[config.mk]
export PLATFORM = ihp-sg13g2
export DESIGN_NAME = fetch_unit
export DESIGN_NICKNAME = d
export VERILOG_FILES = /design/src/rtl/fetch_unit.sv
export SDC_FILE = /design/constraint.sdc
export NUM_CORES = 1
export LEC_CHECK = 0
export BUFFER_PORTS_ARGS = -buffer_cell sg13g2_buf_2
export CAP_MARGIN = 5
export CORE_ASPECT_RATIO = 0.9
export CORE_MARGIN = 20
export CORE_UTILIZATION = 39
export DETAILED_ROUTE_END_ITERATION = 8
export PLACE_DENSITY_LB_ADDON = 0.1
export SETUP_SLACK_MARGIN = 0.02
export SLEW_MARGIN = 20
export SYNTH_ARGS = -nofsm -noshare
export SYNTH_HDL_FRONTEND = slang
export SYNTH_SLANG_ARGS = --single-unit
[constraint.sdc]
create_clock -name clk -period 1.74 [get_ports clk]
set_input_delay 0.087 -clock clk [delete_from_list [all_inputs] [get_ports clk]]
set_output_delay 0.087 -clock clk [all_outputs]
set_load 0.05 [all_outputs]
[src/rtl/fetch_unit.sv]
// fetch_unit: sequences fetch PCs to instruction memory and queues returned words for decode.
// Build option FETCH_ALIGN_CHECK_EN: flag misaligned redirect targets and halt until an aligned one.
module fetch_unit #(
    parameter logic [31:0] RESET_PC  = 32'h0000_0000,
    parameter int unsigned BUF_DEPTH = 2
) (
    input  logic        clk,
    input  logic        rst,
    input  logic        redirect_valid,
    input  logic [31:0] redirect_pc,
    output logic        imem_req,
    output logic [31:0] imem_addr,
    input  logic        imem_ack,
    input  logic [31:0] imem_rdata,
    output logic        id_valid,
    input  logic        id_ready,
    output logic [31:0] id_instr,
    output logic [31:0] id_pc,
    output logic [31:0] id_pc_4,
    output logic        misalign_err
);
    localparam int unsigned PTR_W = $clog2(BUF_DEPTH);
    localparam int unsigned CNT_W = $clog2(BUF_DEPTH + 1);

    typedef enum logic [1:0] {IDLE, REQ, WAIT, DRAIN} state_t;

    typedef struct packed {
        logic [31:0] instr;
        logic [31:0] pc;
    } entry_t;

    state_t           r_state;
    state_t           w_state_nxt;
    logic [31:0]      r_fetch_pc;
    logic [31:0]      w_fetch_pc_nxt;
    logic             r_halt;
    logic             w_halt_nxt;
    entry_t           r_buf [BUF_DEPTH];
    logic [PTR_W-1:0] r_wptr;
    logic [PTR_W-1:0] r_rptr;
    logic [CNT_W-1:0] r_count;
    logic             w_full;
    logic             w_push;
    logic             w_pop;
    logic             w_flush;
    logic             w_pending;
    logic             w_misalign;
    logic [31:0]      w_redir_pc;
    entry_t           w_head;

    assign w_full    = (r_count == CNT_W'(BUF_DEPTH));
    assign imem_req  = (r_state == REQ) && !w_full;
    assign imem_addr = r_fetch_pc;
    assign id_valid  = (r_count != CNT_W'(0));
    assign w_pop     = id_valid && id_ready;

    // Head is forced to zero while empty so the reset view is clean without resetting storage.
    assign w_head   = r_buf[r_rptr];
    assign id_instr = id_valid ? w_head.instr : 32'h0;
    assign id_pc    = id_valid ? w_head.pc : 32'h0;
    assign id_pc_4  = id_pc + 32'd4;

`ifdef FETCH_ALIGN_CHECK_EN
    logic r_misalign;

    assign w_misalign   = redirect_valid && (redirect_pc[1:0] != 2'b00);
    assign w_redir_pc   = redirect_pc;
    assign misalign_err = r_misalign;

    always_ff @(posedge clk) begin
        if (rst) begin
            r_misalign <= 1'b0;
        end else begin
            r_misalign <= w_misalign;
        end
    end
`else
    assign w_misalign   = 1'b0;
    assign w_redir_pc   = redirect_pc & 32'hFFFF_FFFC;
    assign misalign_err = 1'b0;
`endif

    // w_pending: a request is still in flight after this edge (must be drained on redirect).
    always_comb begin
        w_state_nxt    = r_state;
        w_fetch_pc_nxt = r_fetch_pc;
        w_halt_nxt     = r_halt;
        w_push         = 1'b0;
        w_flush        = 1'b0;
        w_pending      = 1'b0;
        case (r_state)
            IDLE: begin
                if (!r_halt) begin
                    w_state_nxt = REQ;
                end
            end
            REQ: begin
                if (imem_req) begin
                    w_pending = !imem_ack;
                    if (imem_ack) begin
                        w_push         = 1'b1;
                        w_fetch_pc_nxt = r_fetch_pc + 32'd4;
                    end else begin
                        w_state_nxt = WAIT;
                    end
                end
            end
            WAIT: begin
                w_pending = !imem_ack;
                if (imem_ack) begin
                    w_push         = 1'b1;
                    w_fetch_pc_nxt = r_fetch_pc + 32'd4;
                    w_state_nxt    = REQ;
                end
            end
            DRAIN: begin
                w_pending = !imem_ack;
                if (imem_ack) begin
                    w_state_nxt = r_halt ? IDLE : REQ;
                end
            end
            default: w_state_nxt = IDLE;
        endcase
        if (redirect_valid) begin
            w_flush        = 1'b1;
            w_push         = 1'b0;
            w_halt_nxt     = w_misalign;
            w_fetch_pc_nxt = w_redir_pc;
            if (w_pending) begin
                w_state_nxt = DRAIN;
            end else if (w_misalign) begin
                w_state_nxt = IDLE;
            end else begin
                w_state_nxt = REQ;
            end
        end
    end

    always_ff @(posedge clk) begin
        if (rst) begin
            r_state    <= IDLE;
            r_fetch_pc <= RESET_PC;
            r_halt     <= 1'b0;
            r_wptr     <= '0;
            r_rptr     <= '0;
            r_count    <= '0;
        end else begin
            r_state    <= w_state_nxt;
            r_fetch_pc <= w_fetch_pc_nxt;
            r_halt     <= w_halt_nxt;
            if (w_flush) begin
                r_wptr  <= '0;
                r_rptr  <= '0;
                r_count <= '0;
            end else begin
                if (w_push) begin
                    r_wptr <= r_wptr + PTR_W'(1);
                end
                if (w_pop) begin
                    r_rptr <= r_rptr + PTR_W'(1);
                end
                r_count <= r_count + CNT_W'(w_push) - CNT_W'(w_pop);
            end
        end
    end

    always_ff @(posedge clk) begin
        if (w_push) begin
            r_buf[r_wptr] <= '{instr: imem_rdata, pc: r_fetch_pc};
        end
    end

endmodule

# Word-level counts from Yosys, hierarchy flattened
# Memory sizes are Yosys's and may differ from the RTL's. A register that Yosys moved wholly into a read port is not among the register bits.
# Cells that the tools add are included.
# W data, S select, Z words.
[op_classes]
n_mux = 23
n_shift = 0
eq_ne = 9
n_div = 0
multipliers = 0
n_reduce_logical = 14
magnitude_cmp = 0
add_sub_neg = 6
n_bitwise = 0
[op_table]
columns = ["operator", "count"]
rows = [
  ["$mux W32", 5],
  ["$add A32 B3 Y32 const B", 2],
  ["$pmux W32 S2", 1],
  ["$ne A3 B3 Y1 const B", 4],
  ["$mux W2", 5],
  ["$mux W1", 9],
  ["$eq A2 B2 Y1 const B", 3],
  ["$pmux W2 S3", 1],
  ["$reduce_or A2 Y1", 3],
  ["$pmux W1 S2", 2],
  ["$reduce_and A2 Y1", 2],
  ["$reduce_and A4 Y1", 1],
  ["$reduce_bool A2 Y1", 2],
  ["$reduce_bool A3 Y1", 1],
  ["$add A1 B1 Y1 const B", 2],
  ["$add A2 B1 Y2", 1],
  ["$eq A2 B1 Y1 const B", 1],
  ["$logic_and A1 B1 Y1", 2],
  ["$logic_not A1 Y1", 2],
  ["$logic_not A2 Y1", 1],
  ["$ne A2 B2 Y1 const B", 1],
  ["$sub A2 B1 Y2", 1],
]
[totals]
ram_bits = 128
mem_bits_ro = 0
wordCells = 59
latch_bits = 0
inputBits = 69
out_inout_bits = 131
ff_bits = 38
mem_count = 1
[memory_table]
columns = ["memory", "words", "word_bits", "rd", "rd_ports_with_merged_regs", "wr", "line", "text"]
rows = [
  ["r_buf", 2, 64, 1, 1, 1, "38", "entry_t r_buf [BUF_DEPTH];"],
]

# Depth between registers and ports, before layout
# Gate-level depths: netlist (run 1).
[logic_depth]
depth_word = 8
ltp_mapped = 9

# Worst setup path after synthesis (run 1)
# No wires, ideal clock.
[synth_path]
kind = "register -> output"
start = "reg (tool-made name)"
end = "out id_pc_4[29]"
setup_slack_ns = -0.216
stages_incl_launch_ff = 10
arrival_ns = 1.869
path_cell_list = "dfrbpq_1 > buf_16 > buf_2 > nand2_1 > a21oi_1 > and3_1 > nand4_1 > buf_2 > nor4_1 > xor2_1"
[synth_lines]
columns = ["item", "line", "text"]
rows = [
  ["end, declared", "19", "output logic [31:0] id_pc_4,"],
]

==> run metrics, run 1 <==
outcome=finished with violations; failing checks=max-fanout violations, negative setup slack; layout cell share with drive strength beyond 1=22.8%; Nets=1438; FP Rows=49; Non-Filler Instances=1368; post-DP HPWL=27900 microns; Critical Path RT=1.65 ns; die area=57000 sq um; Post-DRT Antenna Nets=0; ANT cells=0; max_cap viols=0; vias=6970; TritonCTS clock tree=built; Setup-failing EPs final=25; Max IR drop VDD=8550 uV; Die X=250 microns; CTS Buf Count=49; post-route clock period utilization=117%; overall power consumption=0.0111 W; largest net degree at the start of global routing=17; H-tree depth=5; chip height=229 microns; CTS Sinks=161; fin. max-slew vios=0; synthesis-to-finish area growth=42.6%; kind of critical path=flip-flop to output port; Worst Path Max Fanout=4; Max Fclk=0.493 GHz; Setup crit start kind=flip-flop; area occupied by multi-input gates=6900 sq um; Slowest-stage cell, CP=xor2_1; crit-path cells=buf_2, nand2b_1, a221oi_1, nor2b_2, nand4_1, buf_4, nor4_2, xor2_1, buf_8; routed vias/inst=5.10; Main synth FF type=dfrbpq_1; register area=7890 sq um; clock-pin slew on the worst setup and hold paths=0.03 ns; Final WS setup=-0.289 ns; total grt overflow=0; DRC viols=0; Synth cell types=34; global-route wire length before repair=53600 microns; unrepaired setup endpoints after global routing=true; class of the worst hold path=primary input to flip-flop; Period minus WS final=2.03 ns; most common cell after layout, fill and taps aside=buf_2; clock latency on the worst-skew pair=0.37 ns; port buffer count=190; Min-Delay Startpoint=imem_ack; max-fanout violation count=1; Crit. End Element=output port; placer congestion estimate=0.520; number of global-route vias before repair=7673; Root Buffer Master=buf_8; WL final=35500 microns; Slew @ Worst Pin=0.315 ns; Clock Skew=0.00739 ns; n_taps=0; gr usage total=8.25%; pwr dens=503 nW/um^2; drt wl/cell=26.0 microns; final hold violations=0; FF+latch count, synth=161; Worst R2R Start=r_count[0]; most frequent cells in the layout=buf_2, tiehi, dfrbpq_1; Slew headroom=87.4%; initial antenna violation count=0; Placeable Area=38800 sq um; Pre-antenna DRT Iters=4; synth warn=1; fillers=2102; I/O pin cnt=200; Syn Area/Cell=18.4 sq um; WP data arrival=1.94 ns; Starting Density=39.8%; sequential area share after synthesis=51.2%; Clock Path Buffers=3; Iteration-0 DRC Markers=228; Post-Synthesis Cell Area=15400 sq um; peak per-stage delay on the critical path=0.24 ns; leakage power=1210 nW; placed cells=1231; cells after synthesis=839
## through the flow
stage | setup slack [ns] | hold slack [ns] | utilization, % | instance area, sq um | setup TNS (ns)
final | -0.289 | 0.0392 | 56.7 | 22000 | -3.42
after detailed placement | -0.124 | 0.266 | 48.3 | 18700 | -0.166
after floorplan | -0.00382 | 0.197 | - | 16700 | -0.00382
after global routing | -0.450 | 0.0392 | 56.7 | 22000 | -7.43
after global placement | -0.0880 | 0.265 | 48.3 | 18700 | -0.0880
after CTS | -0.333 | 0.00934 | 56.2 | 21800 | -3.60
## power breakdown
group          total, W  internal [W]  switching [W]
clock network   0.00395       0.00273        0.00123
registers       0.00595       0.00573       0.000215
logic           0.00115      0.000594       0.000559
## cell families after synthesis
kind of cell	after synthesis	share of synthesized area (%)
AO/OA/AOI/OAI	100	6.10
flip-flops	161	51.2
XOR/XNOR	53	4.99
AND/OR/NAND/NOR	293	16.8
buffers and inverters	95	4.91
multiplexers	135	15.9
other	2	0.0942
## state kept, by name (all words and copies together), names as in the netlist, named ones only
| signal | cells |
|---|---|
| imem_addr | 30 |
| r_buf | 124 |
| r_count | 2 |
| r_rptr | 1 |
| r_state | 2 |
| r_wptr | 1 |
## worst max-delay path, delay by kind of cell, from the launching register on
kind                   cells  cell delay, ns
AND/OR/NAND/NOR            4            0.56
buffers and inverters      3            0.38
XOR/XNOR                   1            0.24
flip-flops                 1            0.20
AO/OA/AOI/OAI              1            0.19
## repair_timing
item | in CTS | in global routing
setup buffers | 12 | 11
endpoints found under the setup margin | 49 | 96
gates resized for setup | 60 | 26
hold endpoints to repair | 95 | 0
hold buffers | 66 | 0
pin swaps | 15 | 13
## layer usage
metal	share of wire (%)	wire, microns	GRT usage [%]
Metal2	52	18300	19.2
Metal5	0.025	9	0
Metal3	48	16900	14.3
Metal4	0.70	249	0
## final timing paths
kind / to / slack, ns / depth (start not counted)
worst max-delay path: id_pc_4[26] / -0.29 / 9
worst min-delay path: r_state[1] / 0.04 / 3
worst max register to register: imem_addr[11] / 0.15 / 8
worst min register to register: r_state[1] / 0.30 / 2
## cells in the mapped netlist, types with 18 or more instances
cell type,count,share of area (%)
a21oi_1,70,4.1
buf_1,51,2.4
buf_2,18,1.1
dfrbpq_1,161,51
inv_1,23,0.81
mux2_1,135,16
nand2_1,90,4.2
nand2b_1,53,3.1
nor2_1,37,1.7
nor3_1,26,1.5
o21ai_1,21,1.2
xnor2_1,32,3.0
xor2_1,21,2.0
## cell type report
type	count	area share, %
multi-input cells	581	31.4
tie cells	168	5.55
flip-flops and latches	161	35.9
clock buffers	49	6.85
inverters	24	0.619
repair buffers	384	19.6
clock inverters	1	0.0248
(Power assumes the default switching activity.)
==> run 2: changes to the inputs <==
- CORE_UTILIZATION: 39 -> 45
- GPL_TIMING_DRIVEN: unset -> 0
==> run metrics, run 2 (synthesized netlist as in run 1, its figures left out) <==
number of global-route vias before repair=7659; clock-pin slew on the worst setup and hold paths=0.02 ns; Die X=235 microns; CTS Buf Count=49; port buffer count=187; pwr dens=468 nW/um^2; routed length on Metal4=709 microns; Clock Path Buffers=3; outcome=finished with violations; largest net degree at the start of global routing=17; H-tree depth=5; kind of critical path=flip-flop to output port; most common cell after layout, fill and taps aside=tiehi; DRC viols=0; drt wl/cell=27.7 microns; most frequent cells in the layout=tiehi, dfrbpq_1, buf_2; leakage power=822 nW; total grt overflow=0; Min-Delay Startpoint=rst; Slew headroom=88.0%; Final WS setup=-0.350 ns; initial antenna violation count=0; routed vias/inst=5.20; Worst R2R Start=imem_addr[2]; Period minus WS final=2.09 ns; Setup crit start kind=flip-flop; ANT cells=0; Max Fclk=0.478 GHz; placer congestion estimate=0.531; WL Metal2=21400 microns; synthesis-to-finish area growth=55.0%; I/O pin cnt=200; Post-DRT Antenna Nets=0; TritonCTS clock tree=built; class of the worst hold path=primary input to flip-flop; gr usage total=9.89%; Clock Skew=0.0120 ns; die area=50700 sq um; fin. max-slew vios=0; vias=7356; WL final=39200 microns; n_taps=0; Pre-antenna DRT Iters=4; Starting Density=46.5%; CTS Sinks=161; Crit. End Element=output port; FP Rows=45; Root Buffer Master=buf_8; fillers=1410; Nets=1484; Setup-failing EPs final=64; Worst Path Max Fanout=8; post-DP HPWL=28700 microns; clock latency on the worst-skew pair=0.37 ns; dpl ws=-1.02 ns; overall power consumption=0.0112 W; top routing layer in use=Metal5; global-route wire length before repair=56300 microns; Placeable Area=33100 sq um; number of flip-flops in the largest register=124; Iteration-0 DRC Markers=244; layout cell share with drive strength beyond 1=29.3%; post-route clock period utilization=120%; failing checks=max-fanout violations, negative setup slack; Metal3 Wirelength=17200 microns; unrepaired setup endpoints after global routing=true; final hold violations=0; Max IR drop VDD=11100 uV; Slew @ Worst Pin=0.301 ns; max_cap viols=0; Most flops, register=r_buf; Critical Path RT=1.65 ns; max-fanout violation count=1; WP data arrival=2.00 ns; chip height=216 microns
[run 2: cell count changes in the layout (fill, tap and decap cells not counted), sizes merged]
cell and delta:
buf +49, dlygate4sd3 -3
[run 2: final timing paths]
path                   end  slack [ns]  cells after the start
max            id_pc_4[30]       -0.35                     10
min           imem_addr[9]        0.02                      2
max reg2reg  imem_addr[25]        0.14                     10
min reg2reg   r_buf[1][18]        0.28                      2
[run 2: final cells by class]
cell class                      instances  area, sq um  area share (%)
Buffer                                 67          797            3.34
Timing Repair Buffer                  363         5130            21.5
Tie cell                              168         1220            5.11
Clock inverter                          1         5.44          0.0228
Clock buffer                           49         1500            6.30
Multi-Input combinational cell        581         7190            30.1
Inverter                               24          140           0.585
Sequential cell                       161         7890            33.0
[run 2: what timing repair did]
| action | in CTS | in global routing |
|---|---|---|
| gates resized for setup | 242 | 96 |
| setup buffers | 33 | 44 |
| pin swaps | 58 | 40 |
| endpoints found under the hold margin | 95 | 0 |
| setup endpoints to repair | 138 | 181 |
| hold buffers | 63 | 0 |
[run 2: metrics by stage]
stage / hold WS, ns / std cells / instance area, sq um / utilization (%) / TNS, ns
after floorplan: 0.197 / 1005 / 16700 / - / -0.00382
after global placement: 0.265 / 1192 / 18400 / 55.5 / -5.16
after detailed placement: 0.267 / 1237 / 18700 / 56.5 / -48.97
after CTS: 0.0199 / 1381 / 23100 / 69.6 / -16.11
after global routing: 0.0227 / 1414 / 23900 / 72.0 / -20.50
final: 0.0161 / 1414 / 23900 / 72.0 / -11.12
[run 2: critical path: stages (launching register included)]
cell,delay (ns)
dfrbpq_2,0.20
buf_16,0.09
nand3b_1,0.10
a221oi_1,0.17
buf_2,0.14
buf_1,0.08
nand3b_1,0.12
or3_2,0.25
nor4_2,0.14
xor2_1,0.21
buf_8,0.13
[run 2: power by group]
group / internal (W) / switching (W) / total, W
Combinational: 0.000646 / 0.000608 / 0.00126
Clock: 0.00273 / 0.00123 / 0.00396
Sequential: 0.00574 / 0.000227 / 0.00596
[run 2: metal layers]
metal,up-vias,global-route usage (%)
Metal1,3959,-
Metal2,3281,24.7
Metal3,114,15.8
Metal4,2,0
Metal5,-,0
==> run 3: changes to the inputs <==
- ABC_AREA: unset -> 1
- GPL_TIMING_DRIVEN: 0 -> unset
==> run metrics, run 3 <==
outcome=finished with violations; failing checks=max-fanout violations, negative setup slack; Final WS setup=-1.58 ns; post-route clock period utilization=191%; sequential area share after synthesis=52.4%; synth warn=1; clock latency on the worst-skew pair=0.37 ns; cell repeated most along the worst path=buf_1; Post-DRT Antenna Nets=0; Clock Path Buffers=3; final hold violations=0; max-fanout violation count=1; drt wl/cell=22.5 microns; number of global-route vias before repair=8772; Slowest-stage cell, CP=dfrbpq_1; area occupied by multi-input gates=6050 sq um; WL final=38900 microns; fin. max-slew vios=0; most common cell after layout, fill and taps aside=buf_1; H-tree depth=5; top-count cell post-synth=dfrbpq_1; Slew headroom=91.2%; FP Rows=45; layout cell share with drive strength beyond 1=23.8%; Crit. End Element=output port; area leader, netlist=dfrbpq_1; TritonCTS clock tree=built; fillers=1524; Crit path buffers/inverters=26; WP data arrival=3.23 ns; placer congestion estimate=0.559; Placeable Area=32700 sq um; vias=8730; I/O pin cnt=200; pwr dens=488 nW/um^2; Iteration-0 DRC Markers=378; clock-pin slew on the worst setup and hold paths=0.03 ns; Setup-failing EPs final=46; Pre-antenna DRT Iters=5; Post-Synthesis Cell Area=15000 sq um; setup slack, reg-to-reg=-0.58 ns; peak per-stage delay on the critical path=0.21 ns; synth cell count leaders=dfrbpq_1, a21oi_1, nand2_1, inv_1, o21ai_1; Period minus WS final=3.32 ns; CTS Sinks=161; Post-DP Area=19000 sq um; n_taps=0; register area=7900 sq um; class of the worst hold path=primary input to flip-flop; global-route wire length before repair=57000 microns; Critical Path RT=1.65 ns; design area=23600 sq um; Main synth FF type=dfrbpq_1; cell family with most CP delay=buffers and inverters; synthesis-to-finish area growth=57.1%; Syn Area/Cell=14.9 sq um; overall power consumption=0.0115 W; unrepaired setup endpoints after global routing=true; Root Buffer Master=buf_8; most frequent cells in the layout=buf_1, buf_2, tiehi; max_cap viols=0; top cell type's share of synthesized area=52.4%; gr usage total=9.76%; Starting Density=45.9%; kind of critical path=flip-flop to output port; post-DP HPWL=27500 microns; Max IR drop VDD=15100 uV; routed vias/inst=5.06; chip height=213 microns; DRC viols=0; Setup crit start kind=flip-flop; top post-synthesis cells by area=dfrbpq_1, a21oi_1, o21ai_1, nand2_1, nor2_1; Clock Skew=0.00558 ns; CTS Buf Count=49; largest net degree at the start of global routing=17; Synth cell types=31; initial antenna violation count=0; cells after synthesis=1010; Die X=233 microns; Max Fclk=0.301 GHz; port buffer count=190; Most flops, register=r_buf; leakage power=764 nW; number of flip-flops in the largest register=124; Slew @ Worst Pin=0.222 ns; placed cells=1509; ANT cells=0; die area=49700 sq um; Non-Filler Instances=1726; Worst Path Max Fanout=2; total grt overflow=0; FF+latch count, synth=161; Nets=1794
run 3: cell count changes in the layout (fill, tap and decap cells not counted), sizes merged, moves of 16 or more:
cell	delta
buf	+139
mux2	-135
inv	+109
o21ai	+96
a21oi	+80
nor2	+64
nand2	+60
nand2b	-51
a22oi	+19
xnor2	-16
run 3: area by class of cell:
type	instances	area share (%)
multi-input combinational	646	25.6
clock buffer	51	6.43
tie	168	5.16
sequential	161	33.4
clock inverter	1	0.0230
timing repair buffer	566	26.1
inverter	133	3.21
run 3: power breakdown:
part	total, W	internal, W	switching [W]
clock network	0.00398	0.00274	0.00124
registers	0.00620	0.00596	0.000245
logic	0.00133	0.000542	0.000787
total	0.0115	0.00924	0.00228
run 3: tightest hold or removal path: stages:
cell and delay (ns):
buf_2 0.06, buf_1 0.16, a21oi_1 0.06
run 3: routing by layer:
layer	routed length [microns]	up-vias	GRT usage [%]	share of wire, %
Metal5	34	-	0	0.087
Metal4	1590	2	0.214	4.1
Metal3	16100	211	15.2	41
Metal2	21100	3831	24.8	54
Metal1	-	4686	-	-
run 3: path summary, 6_finish.rpt:
check	from	to	cells after the start
max	r_buf[1][2]	id_pc_4[4]	31
min	rst	imem_addr[6]	3
min reg2reg	r_buf[0][53]	r_buf[0][53]	2
max reg2reg	imem_addr[3]	imem_addr[27]	19
run 3: logic make-up after synthesis:
family                    Yosys count  share of synthesized area (%)
buffers and inverters             201                           9.06
other                               2                         0.0965
and+or+nand+nor                   324                           17.5
AOI/OAI and AO/OA                 294                           18.2
DFF                               161                           52.4
xor gates and xnor gates           28                           2.70
run 3: repair_timing:
action	4_1_cts	5_1_grt
resized for setup	100	142
hold endpoints to repair	94	0
setup buffers	80	69
pin swaps	11	35
hold buffers	62	0
endpoints found under the setup margin	70	139
run 3: stage by stage:
stage / util, % / worst slack (ns) / setup TNS [ns] / hold slack (ns)
6_report: 72.1 / -1.58 / -31.41 / 0.0352
5_1_grt: 72.1 / -1.76 / -40.47 / 0.0450
4_1_cts: 69.2 / -1.03 / -21.54 / 0.0122
3_5_place_dp: 58.1 / -0.663 / -13.19 / 0.277
3_3_place_gp: 58.1 / -0.602 / -11.08 / 0.273
2_1_floorplan: - / -1.14 / -17.61 / 0.201
